The PDK used here is ASAP7 with modified .lib files: the timing, capacitance and power values were changed, while the .lef, .gds and wire RC files are unchanged. All results below are for the modified .lib, and differ from what the original PDK gives.

### config.mk
export PLATFORM = asap7
export DESIGN_NAME = pr_region_freeze_ctrl
export DESIGN_NICKNAME = d
export VERILOG_FILES = /design/src/rtl/pr_ctrl_pkg.sv /design/src/rtl/pr_req_edge_detect.sv /design/src/rtl/pr_region_freeze_ctrl.sv
export SDC_FILE = /design/constraint.sdc
export NUM_CORES = 1
export LEC_CHECK = 0
export ABC_CLOCK_PERIOD_IN_PS = 230
export BC_NLDM_LIB_FILES = /design/modified/asap7sc7p5t_AO_RVT_FF_nldm_211120.lib /design/modified/asap7sc7p5t_INVBUF_RVT_FF_nldm_220122.lib /design/modified/asap7sc7p5t_OA_RVT_FF_nldm_211120.lib /design/modified/asap7sc7p5t_SIMPLE_RVT_FF_nldm_211120.lib /design/modified/asap7sc7p5t_SEQ_RVT_FF_nldm_220123.lib
export BUFFER_PORTS_ARGS = -buffer_cell BUFx2_ASAP7_75t_R
export CAP_MARGIN = 5
export CORE_UTILIZATION = 28
export CORNER = BC
export DETAILED_ROUTE_END_ITERATION = 6
export PLACE_DENSITY = 0.49
export SKIP_CTS_REPAIR_TIMING = 1
export SYNTH_ARGS = -nofsm -noshare
export SYNTH_HDL_FRONTEND = slang
export SYNTH_SLANG_ARGS = --single-unit
### constraint.sdc
# times in ps, capacitances in fF
create_clock -name clk -period 230 [get_ports clk]
set_input_delay 23 -clock clk [delete_from_list [all_inputs] [get_ports clk]]
set_output_delay 23 -clock clk [all_outputs]
set_load 3 [all_outputs]
### src/rtl/pr_ctrl_pkg.sv
// rtl/pr_ctrl_pkg.sv - shared types and constants for the PR region freeze controller
package pr_ctrl_pkg;

  typedef enum logic [1:0] {
    RUN        = 2'd0,
    STOP_WAIT  = 2'd1,
    FROZEN     = 2'd2,
    START_WAIT = 2'd3
  } pr_state_e;

  localparam int ILL_FREEZE   = 0;
  localparam int ILL_UNFREEZE = 1;

endpackage

### src/rtl/pr_req_edge_detect.sv
// rtl/pr_req_edge_detect.sv - registered rising-edge detector for a level request bit
module pr_req_edge_detect (
  input  logic clk,
  input  logic reset,
  input  logic req,
  output logic rise
);

  logic prev_q;
  logic prev_d;

  // Previous-level tracking; resets high so a request held across reset must be re-raised
  always_comb begin
    prev_d = req;
  end

  // Previous-level register
  always_ff @(posedge clk) begin
    if (reset) begin
      prev_q <= 1'b1;
    end else begin
      prev_q <= prev_d;
    end
  end

  assign rise = req & ~prev_q;

endmodule

### src/rtl/pr_region_freeze_ctrl.sv
// rtl/pr_region_freeze_ctrl.sv - per-region PR freeze controller; optional watchdog via PR_FREEZE_TIMEOUT_EN
module pr_region_freeze_ctrl
  import pr_ctrl_pkg::*;
#(
  parameter int TIMEOUT_CYCLES = 50000,
  parameter int TIMEOUT_W      = 16
) (
  input  logic       clk,
  input  logic       reset,
  input  logic       freeze_req,
  input  logic       unfreeze_req,
  input  logic       reset_req,
  output logic       freeze_status,
  output logic       unfreeze_status,
  output logic [1:0] illegal_req,
  output logic       stop_req,
  input  logic       stop_ack,
  output logic       start_req,
  input  logic       start_ack,
  output logic       freeze,
  output logic       region_reset,
  output logic       timeout_flag
);

  pr_state_e  state_q, state_d;
  logic [1:0] ill_q, ill_d;
  logic       ustat_q, ustat_d;
  logic       rreset_q, rreset_d;
  logic       frz_rise;
  logic       unf_rise;
  logic       accept_freeze;
  logic       wd_expired;

  pr_req_edge_detect u_frz_edge (
    .clk   (clk),
    .reset (reset),
    .req   (freeze_req),
    .rise  (frz_rise)
  );

  pr_req_edge_detect u_unf_edge (
    .clk   (clk),
    .reset (reset),
    .req   (unfreeze_req),
    .rise  (unf_rise)
  );

  assign accept_freeze = (state_q == RUN) && frz_rise;

`ifdef PR_FREEZE_TIMEOUT_EN
  localparam logic [TIMEOUT_W-1:0] WD_LAST = TIMEOUT_W'(TIMEOUT_CYCLES - 1);

  logic [TIMEOUT_W-1:0] wd_cnt_q, wd_cnt_d;
  logic                 tflag_q, tflag_d;

  assign wd_expired = (state_q == STOP_WAIT) && (wd_cnt_q == WD_LAST);

  // Watchdog counts cycles spent in STOP_WAIT; flag marks a forced stop until the next accepted freeze
  always_comb begin
    wd_cnt_d = '0;
    tflag_d  = tflag_q;
    if (state_q == STOP_WAIT) begin
      wd_cnt_d = wd_cnt_q + 1'b1;
    end
    if (accept_freeze) begin
      tflag_d = 1'b0;
    end
    if (wd_expired && !stop_ack) begin
      tflag_d = 1'b1;
    end
  end

  // Watchdog registers
  always_ff @(posedge clk) begin
    if (reset) begin
      wd_cnt_q <= '0;
      tflag_q  <= 1'b0;
    end else begin
      wd_cnt_q <= wd_cnt_d;
      tflag_q  <= tflag_d;
    end
  end

  assign timeout_flag = tflag_q;
`else
  assign wd_expired = 1'b0;
  // Constant 0; the expression only keeps the watchdog parameters referenced in this build
  assign timeout_flag = (TIMEOUT_CYCLES < 0) && (TIMEOUT_W < 0);
`endif

  // Next-state, sticky illegal flags, unfreeze status and frozen-only region reset
  always_comb begin
    state_d  = state_q;
    ill_d    = ill_q;
    ustat_d  = ustat_q;
    rreset_d = 1'b0;

    if (frz_rise && (state_q != RUN)) begin
      ill_d[ILL_FREEZE] = 1'b1;
    end
    if (!freeze_req) begin
      ill_d[ILL_FREEZE] = 1'b0;
    end
    if (unf_rise && (state_q != FROZEN)) begin
      ill_d[ILL_UNFREEZE] = 1'b1;
    end
    if (!unfreeze_req) begin
      ill_d[ILL_UNFREEZE] = 1'b0;
    end

    case (state_q)
      RUN: begin
        if (frz_rise) begin
          state_d = STOP_WAIT;
          ustat_d = 1'b0;
        end
      end
      STOP_WAIT: begin
        if (stop_ack || wd_expired) begin
          state_d = FROZEN;
        end
      end
      FROZEN: begin
        if (unf_rise) begin
          state_d = START_WAIT;
        end else begin
          rreset_d = reset_req;
        end
      end
      START_WAIT: begin
        if (start_ack) begin
          state_d = RUN;
          ustat_d = 1'b1;
        end
      end
      default: begin
        state_d = RUN;
      end
    endcase
  end

  // Controller registers
  always_ff @(posedge clk) begin
    if (reset) begin
      state_q  <= RUN;
      ill_q    <= 2'b00;
      ustat_q  <= 1'b0;
      rreset_q <= 1'b0;
    end else begin
      state_q  <= state_d;
      ill_q    <= ill_d;
      ustat_q  <= ustat_d;
      rreset_q <= rreset_d;
    end
  end

  assign stop_req        = (state_q == STOP_WAIT);
  assign start_req       = (state_q == START_WAIT);
  assign freeze          = (state_q == FROZEN);
  assign freeze_status   = (state_q == FROZEN);
  assign unfreeze_status = ustat_q;
  assign illegal_req     = ill_q;
  assign region_reset    = rreset_q;

endmodule

### asap7_excerpts/config.mk
# From asap7/config.mk (excerpt)
# The design's config.mk overrides what is set with ?=.
export DONT_USE_CELLS          = *x1p*_ASAP7* *xp*_ASAP7*
export DONT_USE_CELLS          += SDF* ICG*
export IO_PLACER_H             ?= M4
export IO_PLACER_V             ?= M5
export MIN_ROUTING_LAYER       ?= M2
export MIN_CLK_ROUTING_LAYER   ?= M4
export MAX_ROUTING_LAYER       ?= M7
### asap7_excerpts/tech.lef
# From asap7/lef/asap7_tech_1x_201209.lef (excerpt)
LAYER M2
  TYPE ROUTING ;
  DIRECTION HORIZONTAL ;
  WIDTH 0.018 ;
  PITCH 0.045 0.036 ;
END M2
LAYER M3
  TYPE ROUTING ;
  DIRECTION VERTICAL ;
  PITCH 0.036 ;
  WIDTH 0.018 ;
END M3
LAYER M4
  TYPE ROUTING ;
  DIRECTION HORIZONTAL ;
  PITCH 0.048 ;
  WIDTH 0.024 ;
END M4
LAYER M5
  TYPE ROUTING ;
  DIRECTION VERTICAL ;
  PITCH 0.048 ;
  WIDTH 0.024 ;
END M5
LAYER M6
  TYPE ROUTING ;
  DIRECTION HORIZONTAL ;
  PITCH 0.064 ;
  WIDTH 0.032 ;
END M6
LAYER M7
  TYPE ROUTING ;
  DIRECTION VERTICAL ;
  PITCH 0.064 ;
  WIDTH 0.032 ;
  TYPE ROUTING ;
  DIRECTION VERTICAL ;
END M7
# From asap7/lef/asap7sc7p5t_28_R_1x_220121a.lef (excerpt)
SITE asap7sc7p5t
  CLASS CORE ;
  SIZE 0.054 BY 0.270 ;
END asap7sc7p5t
### asap7_excerpts/setRC.tcl
# From asap7/setRC.tcl (excerpt)
# kohm/um and fF/um, for estimates until the routed wires are extracted.
set_layer_rc -layer M2 -resistance 4.62311E-02 -capacitance 1.84542E-01
set_layer_rc -layer M3 -resistance 3.63251E-02 -capacitance 1.53955E-01
set_layer_rc -layer M4 -resistance 2.03083E-02 -capacitance 1.89434E-01
set_layer_rc -layer M5 -resistance 1.93005E-02 -capacitance 1.71593E-01
set_layer_rc -layer M6 -resistance 1.18619E-02 -capacitance 1.76146E-01
set_layer_rc -layer M7 -resistance 1.25311E-02 -capacitance 1.47030E-01
set_wire_rc -signal -resistance 3.23151E-02 -capacitance 1.73323E-01
set_wire_rc -clock -resistance 5.13971E-02 -capacitance 1.44549E-01
### asap7_excerpts/modified/cells.lib
/* modified .lib (not the original values) */
/* Excerpt of the modified library that the flow read. Cells: for some kinds of gate, the type with
   the most instances after synthesis of run 1. Some cells of the worst setup path after synthesis
   of run 1 are included. Delay tables are given for some arcs of that path, cut to the rows and
   columns near its slews and loads. The other tables are samples, cut to their first index points.
   Units and nominal conditions, the same in each file, are given once. Everything else is left out.
   */
/* /design/modified/asap7sc7p5t_AO_RVT_FF_nldm_211120.lib (modified) */
library (asap7sc7p5t_AO_RVT_FF_nldm_211120) {
  delay_model : table_lookup;
  capacitive_load_unit (1,ff);
  leakage_power_unit : "1pW";
  time_unit : "1ps";
  voltage_unit : "1V";
  nom_voltage : 0.77;
  lu_table_template (delay_template_7x7_x1) {
    variable_1 : input_net_transition;
    variable_2 : total_output_net_capacitance;
  }
  cell (AO21x1_ASAP7_75t_R) {
    area : 0.08748;
    leakage_power () {
      value : 67.2524;
    }
    pin (Y) {
      direction : output;
      function : "(A1 * A2) + (B)";
      timing () {
        related_pin : "A1";
        timing_sense : positive_unate;
        timing_type : combinational;
        cell_rise (delay_template_7x7_x1) {
          index_1 ("5, 10");
          index_2 ("0.72, 1.44, 2.88");
          values ( \
            "9.8444, 11.6605, 14.9134", \
            "10.5454, 12.3644, 15.613" \
          );
        }
      }
    }
    pin (A1) {
      direction : input;
      capacitance : 0.527007;
    }
    pin (A2) {
      direction : input;
      capacitance : 0.539047;
    }
    pin (B) {
      direction : input;
      capacitance : 0.539294;
    }
  }
}
/* /design/modified/asap7sc7p5t_INVBUF_RVT_FF_nldm_220122.lib (modified) */
library (asap7sc7p5t_INVBUF_RVT_FF_nldm_211120) {
  lu_table_template (delay_template_7x7_x1) {
    variable_1 : input_net_transition;
    variable_2 : total_output_net_capacitance;
  }
  power_lut_template (power_template_7x7_x1) {
    variable_1 : input_transition_time;
    variable_2 : total_output_net_capacitance;
  }
  cell (BUFx6f_ASAP7_75t_R) {
    area : 0.1458;
    leakage_power () {
      value : 232.228;
    }
    pin (Y) {
      direction : output;
      function : "A";
      timing () {
        related_pin : "A";
        timing_sense : positive_unate;
        timing_type : combinational;
        cell_rise (delay_template_7x7_x1) {
          index_1 ("5, 10");
          index_2 ("2.88, 5.76, 11.52");
          values ( \
            "12.7447, 14.6813, 18.03", \
            "14.5409, 16.4676, 19.7873" \
          );
        }
        cell_fall (delay_template_7x7_x1) {
          index_1 ("10, 20, 40");
          index_2 ("5.76, 11.52");
          values ( \
            "17.0819, 20.2293", \
            "20.6166, 23.7063", \
            "25.7526, 28.9856" \
          );
        }
      }
      internal_power () {
        related_pin : "A";
        rise_power (power_template_7x7_x1) {
          index_1 ("5, 10, 20");
          index_2 ("2.88, 5.76, 11.52");
          values ( \
            "0.747779, 0.778334, 0.814399", \
            "0.7295, 0.758311, 0.784035", \
            "0.7215, 0.742394, 0.75597" \
          );
        }
      }
    }
    pin (A) {
      direction : input;
      capacitance : 1.15985;
    }
  }
  cell (INVx1_ASAP7_75t_R) {
    area : 0.04374;
    leakage_power () {
      value : 52.5121;
    }
    pin (Y) {
      direction : output;
      function : "!A";
      internal_power () {
        related_pin : "A";
        rise_power (power_template_7x7_x1) {
          index_1 ("5, 10");
          index_2 ("0.72, 1.44, 2.88");
          values ( \
            "0.146747, 0.151136, 0.154737", \
            "0.141292, 0.143934, 0.146607" \
          );
        }
      }
    }
    pin (A) {
      direction : input;
      capacitance : 0.492276;
    }
  }
  cell (INVx5_ASAP7_75t_R) {
    area : 0.10206;
    pin (Y) {
      direction : output;
      function : "!A";
      timing () {
        related_pin : "A";
        timing_sense : negative_unate;
        timing_type : combinational;
        cell_rise (delay_template_7x7_x1) {
          index_1 ("5, 10, 20");
          index_2 ("2.88, 5.76");
          values ( \
            "5.92253, 7.93892", \
            "7.5567, 10.0497", \
            "9.85958, 13.1769" \
          );
        }
      }
    }
    pin (A) {
      direction : input;
      capacitance : 2.32446;
    }
  }
}
/* /design/modified/asap7sc7p5t_OA_RVT_FF_nldm_211120.lib (modified) */
library (asap7sc7p5t_OA_RVT_FF_nldm_211120) {
  lu_table_template (delay_template_7x7_x1) {
    variable_1 : input_net_transition;
    variable_2 : total_output_net_capacitance;
  }
  cell (OA211x2_ASAP7_75t_R) {
    area : 0.11664;
    leakage_power () {
      value : 175.792;
    }
    pin (Y) {
      direction : output;
      function : "(A1 * B * C) + (A2 * B * C)";
      timing () {
        related_pin : "A2";
        timing_sense : positive_unate;
        timing_type : combinational;
        cell_rise (delay_template_7x7_x1) {
          index_1 ("5, 10, 20");
          index_2 ("1.44, 2.88");
          values ( \
            "19.2893, 22.2525", \
            "20.5152, 23.4332", \
            "23.4042, 26.3024" \
          );
        }
      }
    }
    pin (A1) {
      direction : input;
      capacitance : 0.432933;
    }
    pin (A2) {
      direction : input;
      capacitance : 0.456335;
    }
    pin (B) {
      direction : input;
      capacitance : 0.349614;
    }
    pin (C) {
      direction : input;
      capacitance : 0.357809;
    }
  }
  cell (OA21x2_ASAP7_75t_R) {
    area : 0.10206;
    pin (Y) {
      direction : output;
      function : "(A1 * B) + (A2 * B)";
      timing () {
        related_pin : "A1";
        timing_sense : positive_unate;
        timing_type : combinational;
        cell_rise (delay_template_7x7_x1) {
          index_1 ("5, 10, 20");
          index_2 ("1.44, 2.88, 5.76");
          values ( \
            "16.0957, 18.7, 23.1608", \
            "17.5997, 20.2046, 24.662", \
            "20.4832, 23.0613, 27.5096" \
          );
        }
      }
    }
    pin (A1) {
      direction : input;
      capacitance : 0.494686;
    }
    pin (A2) {
      direction : input;
      capacitance : 0.518792;
    }
    pin (B) {
      direction : input;
      capacitance : 0.509057;
    }
  }
}
/* /design/modified/asap7sc7p5t_SIMPLE_RVT_FF_nldm_211120.lib (modified) */
library (asap7sc7p5t_SIMPLE_RVT_FF_nldm_250407) {
  lu_table_template (delay_template_7x7) {
    variable_1 : input_net_transition;
    variable_2 : total_output_net_capacitance;
  }
  cell (AND4x2_ASAP7_75t_R) {
    area : 0.11664;
    cell_leakage_power : 95.7316;
    leakage_power () {
      value : 95.7316;
    }
    pin (Y) {
      direction : output;
      function : "(A * B * C * D)";
      timing () {
        related_pin : "A";
        timing_sense : positive_unate;
        timing_type : combinational;
        cell_rise (delay_template_7x7) {
          index_1 ("5, 10, 20");
          index_2 ("1.44, 2.88");
          values ( \
            "25.988, 29.5589", \
            "27.2701, 30.837", \
            "30.1443, 33.7043" \
          );
        }
      }
    }
    pin (A) {
      direction : input;
      capacitance : 0.532047;
    }
    pin (B) {
      direction : input;
      capacitance : 0.49705;
    }
    pin (C) {
      direction : input;
      capacitance : 0.495207;
    }
    pin (D) {
      direction : input;
      capacitance : 0.509569;
    }
  }
  cell (NAND2x1_ASAP7_75t_R) {
    area : 0.08748;
    cell_leakage_power : 86.1669;
    leakage_power () {
      value : 86.1669;
    }
    pin (Y) {
      direction : output;
      function : "(!A) + (!B)";
      timing () {
        related_pin : "A";
        timing_sense : negative_unate;
        timing_type : combinational;
        cell_rise (delay_template_7x7) {
          index_1 ("5, 10, 20");
          index_2 ("0.72, 1.44");
          values ( \
            "7.67739, 9.65963", \
            "9.30004, 11.2941", \
            "12.1714, 14.544" \
          );
        }
      }
    }
    pin (A) {
      direction : input;
      capacitance : 0.960292;
    }
    pin (B) {
      direction : input;
      capacitance : 0.961689;
    }
  }
  cell (NOR2x1_ASAP7_75t_R) {
    area : 0.08748;
    cell_leakage_power : 64.2221;
    leakage_power () {
      value : 64.2221;
    }
    pin (Y) {
      direction : output;
      function : "(!A * !B)";
      timing () {
        related_pin : "A";
        timing_sense : negative_unate;
        timing_type : combinational;
        cell_rise (delay_template_7x7) {
          index_1 ("5, 10, 20");
          index_2 ("0.72, 1.44");
          values ( \
            "6.45256, 8.24906", \
            "7.61158, 9.46542", \
            "9.10477, 11.3151" \
          );
        }
      }
    }
    pin (A) {
      direction : input;
      capacitance : 0.773502;
    }
    pin (B) {
      direction : input;
      capacitance : 0.783975;
    }
  }
  cell (OR2x2_ASAP7_75t_R) {
    area : 0.08748;
    cell_leakage_power : 89.7112;
    leakage_power () {
      value : 89.7112;
    }
    pin (Y) {
      direction : output;
      function : "(A) + (B)";
      timing () {
        related_pin : "A";
        timing_sense : positive_unate;
        timing_type : combinational;
        cell_rise (delay_template_7x7) {
          index_1 ("5, 10");
          index_2 ("1.44, 2.88");
          values ( \
            "11.8555, 13.8104", \
            "13.1509, 15.1007" \
          );
        }
      }
    }
    pin (A) {
      direction : input;
      capacitance : 0.620049;
    }
    pin (B) {
      direction : input;
      capacitance : 0.617805;
    }
  }
  cell (TIELOx1_ASAP7_75t_R) {
    area : 0.04374;
    cell_leakage_power : 2.10744;
    leakage_power () {
      value : 2.10744;
    }
    pin (L) {
      direction : output;
      function : "0";
    }
  }
}
/* /design/modified/asap7sc7p5t_SEQ_RVT_FF_nldm_220123.lib (modified) */
library (asap7sc7p5t_SEQ_RVT_FF_nldm_220123) {
  lu_table_template (delay_template_7x7) {
    variable_1 : input_net_transition;
    variable_2 : total_output_net_capacitance;
  }
  power_lut_template (passive_power_template_7x1) {
    variable_1 : input_transition_time;
  }
  cell (DFFHQNx1_ASAP7_75t_R) {
    area : 0.2916;
    leakage_power () {
      value : 143.163;
    }
    pin (QN) {
      direction : output;
      function : "IQN";
      timing () {
        related_pin : "CLK";
        timing_sense : non_unate;
        timing_type : rising_edge;
        cell_fall (delay_template_7x7) {
          index_1 ("5, 10");
          index_2 ("0.72, 1.44");
          values ( \
            "48.3315, 53.6835", \
            "50.619, 55.9757" \
          );
        }
      }
    }
    pin (CLK) {
      direction : input;
      capacitance : 0.448929;
      internal_power () {
        when : "(!D * !QN)";
        fall_power (passive_power_template_7x1) {
          index_1 ("5, 10, 20");
          values ( \
            "0.890524, 0.883336, 0.876938" \
          );
        }
      }
    }
    pin (D) {
      direction : input;
      capacitance : 0.534361;
    }
    ff (IQN,IQNN) {
      clocked_on : "CLK";
      next_state : "!D";
    }
  }
}
(results with the modified .lib)
After elaboration in Yosys (flattened, before gate mapping)
Index checks and enable logic that the tools add are counted.
{"block": "op_classes", "add_sub_neg": 0, "n_mul": 0, "n_div": 0, "magnitude_cmp": 0, "n_eq_ne": 8, "shift": 0, "mux": 8, "bitwise": 7, "reduce_logical": 10}
{"op": "2-to-1 mux 2 bit", "count": 4}
{"op": "one-hot mux 2 bit (4 select lines)", "count": 1}
{"op": "!= test 2 x 1 -> 1 bit (second input constant)", "count": 3}
{"op": "inverter 1 bit", "count": 5}
{"op": "equality test 2 bit (second input constant)", "count": 2}
{"op": "!= test 2 bit (second input constant)", "count": 2}
{"op": "AND reduction 4 bit", "count": 1}
{"op": "nonzero test 2 bit", "count": 2}
{"op": "OR reduction 2 bit", "count": 2}
{"op": "AND reduction 3 bit", "count": 1}
{"op": "OR reduction 3 bit", "count": 1}
{"op": "AND 1 bit", "count": 2}
{"op": "equality test 2 x 1 -> 1 bit (second input constant)", "count": 1}
{"op": "logical AND 1 bit", "count": 2}
{"op": "logical NOT 2 bit", "count": 1}
{"op": "2-to-1 mux 1 bit", "count": 2}
{"op": "one-hot mux 1 bit (2 select lines)", "count": 1}
{"block": "word_totals", "register_bits": 8, "latch_bits": 0, "ram_bits": 0, "mem_bits_ro": 0, "wordCells": 40, "mem_count": 0}

Depth between registers and ports, before layout
Gate-level depths: netlist of run 1.
{"block": "depth", "word_depth": 4, "ltp_mapped": 5, "mapped_depth_nobuf": 3}

Modules after synthesis
A second synthesis of run 1 with hierarchy kept.
{"block": "unflattened", "hier_cells": 46, "area_unflattened_um2": 5.803}
{"module": "pr_region_freeze_ctrl", "instances": 1, "cells_each": 40, "area_per_inst_um2": 4.753, "seq_area_each_um2": 1.750}
{"module": "pr_req_edge_detect", "instances": 2, "cells_each": 3, "area_per_inst_um2": 0.525, "seq_area_each_um2": 0.292}

Least setup slack after synthesis of run 1
No wires, ideal clock.
{"block": "synth_path", "path_kind": "register -> register", "start": "reg state_q[0]", "end": "reg ill_q[1], in the netlist illegal_req[1]", "arrival_ps": 126.2, "slack_ps": 81.6, "path_stages_with_launch": 6, "period_less_slack_ps": 148.4, "cell_sequence": "DFFHQNx1 -> BUFx6f -> INVx5 -> OA21x2 -> OA211x2 -> BUFx6f"}
{"block": "synth_via", "elab_chain_len": 2}
{"element": "from (decl)", "line_no": "pr_region_freeze_ctrl.sv:25", "source": "pr_state_e state_q, state_d;"}
{"element": "from (signal assigned)", "line_no": "pr_region_freeze_ctrl.sv:150", "source": "state_q <= state_d;"}
{"element": "!= test 2 bit", "line_no": "pr_region_freeze_ctrl.sv:104", "source": "if (unf_rise && (state_q != FROZEN)) begin"}
{"element": "logical AND 1 bit", "line_no": "pr_region_freeze_ctrl.sv:104"}
{"element": "to (signal assigned)", "line_no": "pr_region_freeze_ctrl.sv:151", "source": "ill_q <= ill_d;"}
{"element": "to (decl)", "line_no": "pr_region_freeze_ctrl.sv:26", "source": "logic [1:0] ill_q, ill_d;"}
No other way between the ends.
A chain may end at the register's enable or synchronous reset.

Worst setup path in the final report of run 1
{"block": "layout_path", "start": "reg state_q[1]", "end": "out freeze"}
{"block": "layout_via", "elab_chain_len": 1}
{"element": "equality test 2 bit", "line_no": "pr_region_freeze_ctrl.sv:159", "source": "assign freeze = (state_q == FROZEN);"}
{"element": "to (decl)", "line_no": "pr_region_freeze_ctrl.sv:20", "source": "output logic freeze,"}
No other way between the ends.

The excerpt's cells in the synthesized netlist of run 1
{"cell": "DFFHQNx1", "count": 8, "total_area_um2": 2.333}
{"cell": "INVx1", "count": 6, "total_area_um2": 0.262}
{"cell": "BUFx6f", "count": 3, "total_area_um2": 0.437}
{"cell": "NAND2x1", "count": 3, "total_area_um2": 0.262}
{"cell": "OR2x2", "count": 3, "total_area_um2": 0.262}
{"cell": "AND4x2", "count": 2, "total_area_um2": 0.233}
{"cell": "OA211x2", "count": 2, "total_area_um2": 0.233}
{"cell": "INVx5", "count": 2, "total_area_um2": 0.204}
{"cell": "OA21x2", "count": 2, "total_area_um2": 0.204}
{"cell": "AO21x1", "count": 2, "total_area_um2": 0.175}
{"cell": "NOR2x1", "count": 1, "total_area_um2": 0.087}
{"cell": "TIELOx1", "count": 1, "total_area_um2": 0.044}
{"cell": "types not in the excerpt (8)", "count": 11, "total_area_um2": 1.152}
{"cell": "total", "count": 46, "total_area_um2": 5.890}

Slew, load and delay along the worst setup path after synthesis of run 1
No wires, ideal clock.
{"block": "synth_launch", "path_kind": "register -> register", "launch_clk_at_ps": 0.0}
{"cell": "DFFHQNx1", "arc": "CLK -> QN", "edges": "rise -> fall", "in_slew_ps": 0.0, "fanout": 1, "output_load_fF": 1.16, "cell_delay_ps": 49.3}
{"cell": "BUFx6f", "arc": "A -> Y", "edges": "fall -> fall", "in_slew_ps": 23.4, "fanout": 6, "output_load_fF": 6.38, "cell_delay_ps": 21.8}
{"cell": "INVx5", "arc": "A -> Y", "edges": "fall -> rise", "in_slew_ps": 10.6, "fanout": 5, "output_load_fF": 2.87, "cell_delay_ps": 7.7}
{"cell": "OA21x2", "arc": "A1 -> Y", "edges": "rise -> rise", "in_slew_ps": 8.6, "fanout": 1, "output_load_fF": 0.46, "cell_delay_ps": 15.4}
{"cell": "OA211x2", "arc": "A2 -> Y", "edges": "rise -> rise", "in_slew_ps": 6.3, "fanout": 1, "output_load_fF": 1.16, "cell_delay_ps": 19.0}
{"cell": "BUFx6f", "arc": "A -> Y", "edges": "rise -> rise", "in_slew_ps": 9.9, "fanout": 1, "output_load_fF": 0.53, "cell_delay_ps": 12.9}
{"block": "synth_path_end", "arrival_ps": 126.2, "required_ps": 207.8, "slack_ps": 81.6}

(results with the modified .lib)
==> run_results.csv, run 1 <==
group,metric,value,unit
logic_synthesis,synthXorXnorAreaFrac,0,%
pwr,p_int,100.5,uW
detailed_routing,via_per_inst,4.370,
sta,max_slew.worst_pin.slew,91.02,ps
final_layout,drive_gt1_share,55.00,%
logic_synthesis,synthSimpleGateAreaFrac,24.50,%
setup_path,crit_type,"flip-flop to primary output",
setup_path,crit_chain,"INVx5 -> AND2x4 -> BUFx2",
placement,io_buffers,14,
floorplan,ios,16,
setup_path,end_kind,"primary output",
pwr,peakVddDrop,0.004158,V
cts,clock_latency,31,ps
final_layout,syn_to_final_growth,29.46,%
sta,finalMaxSlewViolations,0,
job,cap_viol_max_count,0,
logic_synthesis,synth_top_area_share,39.60,%
pwr,pwr-share-comb,17.0,%
cts,htree_num_levels,1,
pwr,leakage,4.807,nW
logic_synthesis,synth_area,5.890,sq um
setup_path,path_buf_inv,2,
detailed_routing,first_pass_iters,2,
cts,cts_root_buf,"BUFx2",
logic_synthesis,synth_comb_area_leader,"simple AND/OR/NAND/NOR gates",
sta,skew,1.219,ps
logic_synthesis,yosys-top-cells-count,"8 x DFFHQNx1, 6 x INVx1, 3 x BUFx6f, 3 x NAND2x1, 3 x OR2x2",
detailed_routing,drt-total-wl,103,um
sta,setup_violations,0,
sta,period_needed,200.0,ps
final_layout,finalNonFillerCells,92,
floorplan,die_x,6.586,um
sta,fmax,5001,MHz
sta,timing.final.crit_share,86.94,%
logic_synthesis,synth_area_leaders,"DFFHQNx1 40%, BUFx6f 7.4%, INVx1 4.5%",
global_route,track_usage,3.490,%
logic_synthesis,synth-async-reset-ratio,0,%
logic_synthesis,synth_top_area_cell,"DFFHQNx1",
placement,dpl.hpwl,81,um
logic_synthesis,syn-mean-instance-area,0.1280,sq um
logic_synthesis,synthAdderAreaFrac,0,%
cts,ctsLongestPathBuffers,2,
final_layout,num_antenna_cells,0,
setup_path,setup.worst_path.start_class,"flip-flop",
global_route,grt_first_pass_wirelength,180,um
detailed_routing,vias,402,
sta,rsz0062_at_grt,"false",
sta,hold_viol,0,
logic_synthesis,ys_types,20,
sta,fin_tns_setup,0,ps
detailed_routing,drt_iter0_drc,2,
setup_path,crit_fanout,9,
final_layout,final_nets,69,
placement,dp.cells,87,
floorplan,core_area,19.60,sq um
floorplan,dieArea,43.38,sq um
setup_path,cpMaxStageDelayCell,"DFFHQNx1",
pwr,seqPwrFrac,54.7,%
cts,path_clk_slew,13,ps
logic_synthesis,synth-seq-cells,8,
pwr,p_sw,29.65,uW
pwr,pwr-share-clk,28.3,%
pwr,power_density,17060,nW/um^2
outcome,status,"complete, no violations",
floorplan,rows,16,
pwr,p_sw_share,22.79,%
logic_synthesis,synth_seq_area_share,39.60,%
logic_synthesis,ys.flop_type,"DFFHQNx1",
logic_synthesis,synth_compound_area_share,17.33,%
min_path,hold_path.class,"primary input to flip-flop",
floorplan,dieHeight,6.586,um
setup_path,cp_top_family,"flip-flops",
sta,maxSlewHeadroom,71.56,%
setup_path,cp.required,207,ps
global_route,first_global_vias,448,
floorplan,start_util,30.06,%
sta,whs,1.483,ps
logic_synthesis,ys_warn_count,1,
detailed_routing,wl_per_cell,1.120,um
logic_synthesis,synthCells,46,
cts,cts_num_sinks,8,
setup_path,max_stage_delay,90,ps
logic_synthesis,syn_nets,53,
logic_synthesis,yosysMostFrequentCell,"DFFHQNx1",
placement,routabilityCongestion,0.4997,
global_route,grt_remaining_overflow,0,
detailed_routing,antenna_left,0,
setup_path,cp.arrival,177,ps
global_route,grt_start_max_net_pins,10,
cts,cts_tree,"built",
cts,cts_buffers,3,
detailed_routing,drc,0,
==> per-stage QoR <==
stage,setup WS [ps],utilization [%],power [mW],instance area (sq um)
floorplan,81.58,-,0.09164,5.890
CTS,29.83,38.17,0.1303,7.480
detailed placement,60.47,37.05,0.09458,7.261
global placement,60.39,37.05,0.09468,7.261
finish,30.03,38.91,0.1301,7.625
global route,23.97,38.91,0.1345,7.625
==> worst paths after layout <==
path / start / endpoint / slack [ps] / cells past startpoint
worst max register to register: state_q[1] / region_reset / 67 / 3
worst min-delay path: freeze_req / illegal_req[0] / 1 / 2
worst min register to register: unfreeze_status / unfreeze_status / 59 / 2
worst max-delay path: state_q[1] / freeze / 30 / 3
==> layout by cell type, fill, tap and decap left out <==
master and n:
BUFx2 19, DFFHQNx1 8, INVx1 6, OR2x2 3, NAND2x1 3, INVx5 2
AND2x2 2, AO21x1 2, AND4x2 2, AND3x1 2, OA21x2 2, OA211x2 2
NOR2x1 1, AND2x4 1, AND4x1 1, AOI21x1 1, OAI21x1 1, AOI211x1 1
TIELOx1 1
==> registers in the layout (all words and copies together) (netlist names) <==
register	cells
u_unf_edge.prev_q	1
region_reset	1
unfreeze_status	1
illegal_req	2
u_frz_edge.prev_q	1
state_q	2
==> per-layer routing <==
layer | up-vias | wire (um) | GRT usage (%)
M4 | 11 | 11 | 2.376
M6 | 0 | 0 | 0
M7 | - | 0 | 0
M5 | 0 | 7 | 2.637
M2 | 197 | 43 | 6.973
M1 | 171 | - | -
M3 | 23 | 40 | 5.539
==> worst reg2reg max path, stage delays in order (launching register included) <==
cell,delay [ps]
DFFHQNx1,90
INVx5,17
AND2x4,19
AND4x2,28
==> power by group through the flow <==
stage / combinational, mW / sequential, mW / clock [mW]
final: 0.0221 / 0.0712 / 0.0368
after global routing: 0.0234 / 0.0714 / 0.0397
after CTS: 0.0215 / 0.0712 / 0.0375
after detailed placement: 0.0214 / 0.0731 / 0
after global placement: 0.0215 / 0.0732 / 0
after floorplan: 0.0211 / 0.0705 / 0
==> cell type report <==
class / count / area (sq um)
clock buffer: 3 / 0.2187
multi-input combinational: 24 / 2.464
fill: 113 / 11.97
inverter: 8 / 0.4666
tie: 1 / 0.04374
tap: 32 / 0.9331
sequential: 8 / 2.333
timing repair buffer: 16 / 1.166
==> cell families after synthesis <==
logic type / after synthesis
AND/OR/NAND/NOR: 15
buffers and inverters: 13
AO/OA/AOI/OAI: 9
flip-flops: 8
other: 1
Note: power is estimated with default switching activity, not from simulation.
==> run 2: changes to the inputs <==
- PLACE_DENSITY: 0.49 -> unset
(results with the modified .lib)
==> run_results.csv, run 2 (synthesized netlist as in run 1, its figures left out) <==
group,metric,value,unit
final_layout,drive_gt1_share,55.00,%
global_route,grt_first_pass_wirelength,166,um
detailed_routing,drt-total-wl,97,um
setup_path,crit_type,"flip-flop to primary output",
pwr,peakVddDrop,0.002855,V
final_layout,final-seq-area,2.333,sq um
sta,setup_violations,0,
setup_path,cp.arrival,176,ps
floorplan,start_util,30.06,%
final_layout,most-common-layout-cells,"19 x BUFx2, 8 x DFFHQNx1, 6 x INVx1",
sta,hold_viol,0,
setup_path,crit_fanout,9,
placement,dp_worst_setup_slack,60.06,ps
final_layout,final_nets,69,
sta,period_needed,198.8,ps
setup_path,rrSetupSlack,68,ps
cts,htree_num_levels,1,
sta,timing.final.ws_setup,31.20,ps
cts,cts_buffers,3,
floorplan,die_x,6.586,um
pwr,power,129.4,uW
placement,dpl.hpwl,79.30,um
setup_path,crit_path_end,"freeze",
floorplan,ios,16,
global_route,grt_start_max_net_pins,10,
cts,clock_latency,31,ps
setup_path,cp.required,207,ps
detailed_routing,antenna_left,0,
floorplan,core_area,19.60,sq um
final_layout,multi_input_area,2.464,sq um
sta,maxSlewHeadroom,71.91,%
setup_path,rr_startpoint,"state_q[1]",
detailed_routing,drc,0,
sta,finalMaxSlewViolations,0,
floorplan,dieArea,43.38,sq um
pwr,power_density,16970,nW/um^2
final_layout,fill_cells,113,
floorplan,dieHeight,6.586,um
global_route,first_global_vias,431,
global_route,grt_remaining_overflow,0,
placement,routabilityCongestion,0.4913,
final_layout,final_common_cell,"BUFx2",
job,cap_viol_max_count,0,
detailed_routing,vias,425,
detailed_routing,via_per_inst,4.620,
sta,whs,1.038,ps
pwr,leakage,4.807,nW
setup_path,setup.worst_path.start_class,"flip-flop",
cts,cts_tree,"built",
setup_path,critPathLaunch,"state_q[1]",
min_path,hold_path.class,"primary input to flip-flop",
cts,path_clk_slew,12,ps
sta,max_slew.worst_pin.slew,89.90,ps
detailed_routing,first_pass_iters,1,
global_route,track_usage,3.131,%
setup_path,reg2regPathDepth,3,
detailed_routing,drt_iter0_drc,0,
sta,rsz0062_at_grt,"false",
placement,io_buffers,14,
cts,cts_num_sinks,8,
final_layout,num_antenna_cells,0,
floorplan,rows,16,
setup_path,end_kind,"primary output",
final_layout,syn_to_final_growth,29.46,%
outcome,status,"complete, no violations",
sta,fin_tns_setup,0,ps
sta,timing.final.crit_share,86.44,%
detailed_routing,wl_per_cell,1.054,um
cts,ctsLongestPathBuffers,2,
sta,fmax,5030,MHz
cts,cts_root_buf,"BUFx2",
setup_path,r2r_end,"region_reset",
sta,skew,1.257,ps
==> run 2: stage by stage <==
step | cell area, sq um | cells | utilization (%)
finish | 7.625 | 92 | 38.91
global route | 7.625 | 92 | 38.91
CTS | 7.480 | 90 | 38.17
detailed placement | 7.261 | 87 | 37.05
global placement | 7.261 | 87 | 37.05
floorplan | 5.890 | 46 | -
==> run 2: area by class of cell <==
| type | instances | area share (%) |
|---|---|---|
| Tie cell | 1 | 0.5736 |
| Timing Repair Buffer | 16 | 15.30 |
| Clock buffer | 3 | 2.868 |
| Inverter | 8 | 6.119 |
| Sequential cell | 8 | 30.59 |
| Tap cell | 32 | 12.24 |
| Multi-Input combinational cell | 24 | 32.31 |
==> run 2: how the worst min path moves through the flow <==
stage / from / endpoint / slack (ps) / depth (start not counted)
4_1_cts: reset_req / region_reset / -1 / 2
3_3_place_gp: reset_req / region_reset / 34 / 2
5_1_grt: freeze_req / illegal_req[0] / 0.2 / 2
2_1_floorplan: freeze_req / illegal_req[0] / 19 / 1
6_report: freeze_req / illegal_req[0] / 1 / 2
3_5_place_dp: reset_req / region_reset / 34 / 2
==> run 2: metal layers <==
metal	global-route usage [%]	vias to the layer above	wire length (um)
M7	0	-	0
M4	2.475	11	10
M6	0	0	0
M5	2.231	0	6
M2	5.757	222	39
M3	5.240	21	41
M1	-	171	-
==> run 2: critical path, cell delays in order (launching register included) <==
cell	delay (ps)
DFFHQNx1	89
INVx5	16
AND2x4	19
BUFx2	19
==> run 2: power by group <==
part	leakage, nW	total (mW)	internal [mW]	switching [mW]
Combinational	3.49	0.0221	0.0128	0.00930
Sequential	1.20	0.0712	0.0677	0.00348
Clock	0.116	0.0362	0.0200	0.0162
Total	4.81	0.129	0.100	0.0290
==> run 3: changes to the inputs <==
- ABC_CLOCK_PERIOD_IN_PS: 230 -> 200
- CORE_MARGIN: unset -> 3
- clock period: 230 -> 200 ps (I/O delays scaled with it)
(results with the modified .lib)
==> run_results.csv, run 3 (synthesized netlist as in run 1, its figures left out) <==
group,metric,value,unit
setup_path,cp.required,180,ps
pwr,peakVddDrop,0.002800,V
final_layout,final-seq-area,2.347,sq um
floorplan,die_x,10.59,um
placement,dp_worst_setup_slack,30.33,ps
floorplan,rows,16,
pwr,pwr-share-clk,27.4,%
floorplan,core_area,19.60,sq um
sta,hold_viol,0,
placement,placed_area,7.261,sq um
sta,fmax,5271,MHz
pwr,seqPwrFrac,54.7,%
placement,routabilityCongestion,0.4647,
cts,cts_root_buf,"BUFx2",
final_layout,syn_to_final_growth,33.42,%
detailed_routing,vias,400,
cts,cts_num_sinks,8,
detailed_routing,wl_per_cell,1.347,um
floorplan,dieArea,112.1,sq um
setup_path,cp_top_family,"flip-flops",
setup_path,crit_chain,"INVx5 -> AND2x4 -> BUFx2",
cts,clock_latency,31,ps
pwr,power,149.8,uW
setup_path,setup.worst_path.start_class,"flip-flop",
setup_path,crit_fanout,9,
sta,period_needed,189.7,ps
sta,skew,1.032,ps
setup_path,max_stage_delay,86,ps
pwr,p_sw,33.22,uW
sta,timing.final.ws_setup,10.29,ps
detailed_routing,drt_iter0_drc,7,
final_layout,final_common_cell,"BUFx2",
min_path,hold_path.class,"primary input to flip-flop",
pwr,pwr-share-comb,17.9,%
detailed_routing,first_pass_iters,2,
final_layout,fill_cells,118,
final_layout,num_antenna_cells,0,
final_layout,multi_input_area,2.464,sq um
cts,ctsLongestPathBuffers,2,
pwr,power_density,19070,nW/um^2
sta,setup_violations,0,
final_layout,drive_gt1_share,58.73,%
detailed_routing,drc,0,
setup_path,path_buf_inv,2,
sta,maxSlewHeadroom,76.77,%
setup_path,cpMaxStageDelayCell,"DFFHQNx2",
floorplan,ios,16,
job,cap_viol_max_count,0,
cts,cts_tree,"built",
setup_path,end_kind,"primary output",
floorplan,start_util,30.06,%
final_layout,finalNonFillerCells,95,
detailed_routing,drt-total-wl,128,um
global_route,grt_first_pass_wirelength,184,um
floorplan,dieHeight,10.59,um
cts,htree_num_levels,1,
detailed_routing,via_per_inst,4.211,
sta,fin_tns_setup,0,ps
placement,io_buffers,14,
detailed_routing,antenna_left,0,
sta,max_slew.worst_pin.slew,74.32,ps
setup_path,crit_type,"flip-flop to primary output",
global_route,first_global_vias,416,
sta,rsz0062_at_grt,"false",
pwr,p_int,116.6,uW
sta,finalMaxSlewViolations,0,
outcome,status,"complete, no violations",
placement,dp.cells,87,
global_route,grt_start_max_net_pins,10,
sta,timing.final.crit_share,94.86,%
pwr,leakage,4.982,nW
placement,dpl.hpwl,112.8,um
final_layout,most-common-layout-cells,"22 x BUFx2, 7 x DFFHQNx1, 6 x INVx1",
global_route,track_usage,1.419,%
final_layout,stdcell_area,7.859,sq um
global_route,grt_remaining_overflow,0,
cts,cts_buffers,3,
pwr,p_sw_share,22.17,%
final_layout,final_nets,72,
cts,path_clk_slew,12,ps
setup_path,cp.arrival,170,ps
==> run 3: worst register-to-register path, stage delays in order (launching register included) <==
cell and delay (ps):
DFFHQNx2 86, INVx5 14, AND2x4 19, AND4x2 28
==> run 3: power groups by stage <==
stage,logic [mW],clock network (mW),registers (mW)
floorplan,0.0243,0,0.0811
global placement,0.0249,0,0.0841
detailed placement,0.0250,0,0.0841
CTS,0.0251,0.0414,0.0819
global route,0.0281,0.0431,0.0823
finish,0.0268,0.0410,0.0820
==> run 3: cell type report <==
type	instances	area share [%]
tie cells	1	0.5566
clock buffers	3	2.783
well taps	32	11.87
multi-input cells	24	31.35
repair buffers	19	17.63
inverters	8	5.937
flip-flops and latches	8	29.87
==> run 3: path summary, 6_finish.rpt <==
check             depth (start not counted)  slack (ps)       endpoint         startpoint
setup / recovery                          3          10  freeze_status         state_q[1]
setup reg to reg                          3          44   region_reset         state_q[1]
hold / removal                            3           8     state_q[0]           stop_ack
hold reg to reg                           2          58     state_q[0]  u_unf_edge.prev_q
==> run 3: per-layer routing <==
layer | wire [um] | global-route usage, % | part of all wire [%]
M5 | 15 | 1.410 | 12
M6 | 0 | 0 | 0
M3 | 44 | 1.850 | 34
M2 | 42 | 2.055 | 33
M7 | 0 | 0 | 0
M4 | 27 | 2.008 | 21
==> run 3: through the flow <==
step / util, % / hold WS (ps)
after CTS: 38.17 / -4.343
after global placement: 37.05 / 31.06
after detailed placement: 37.05 / 31.05
final: 40.10 / 8.454
after floorplan: - / 15.62
after global routing: 40.10 / 7.372
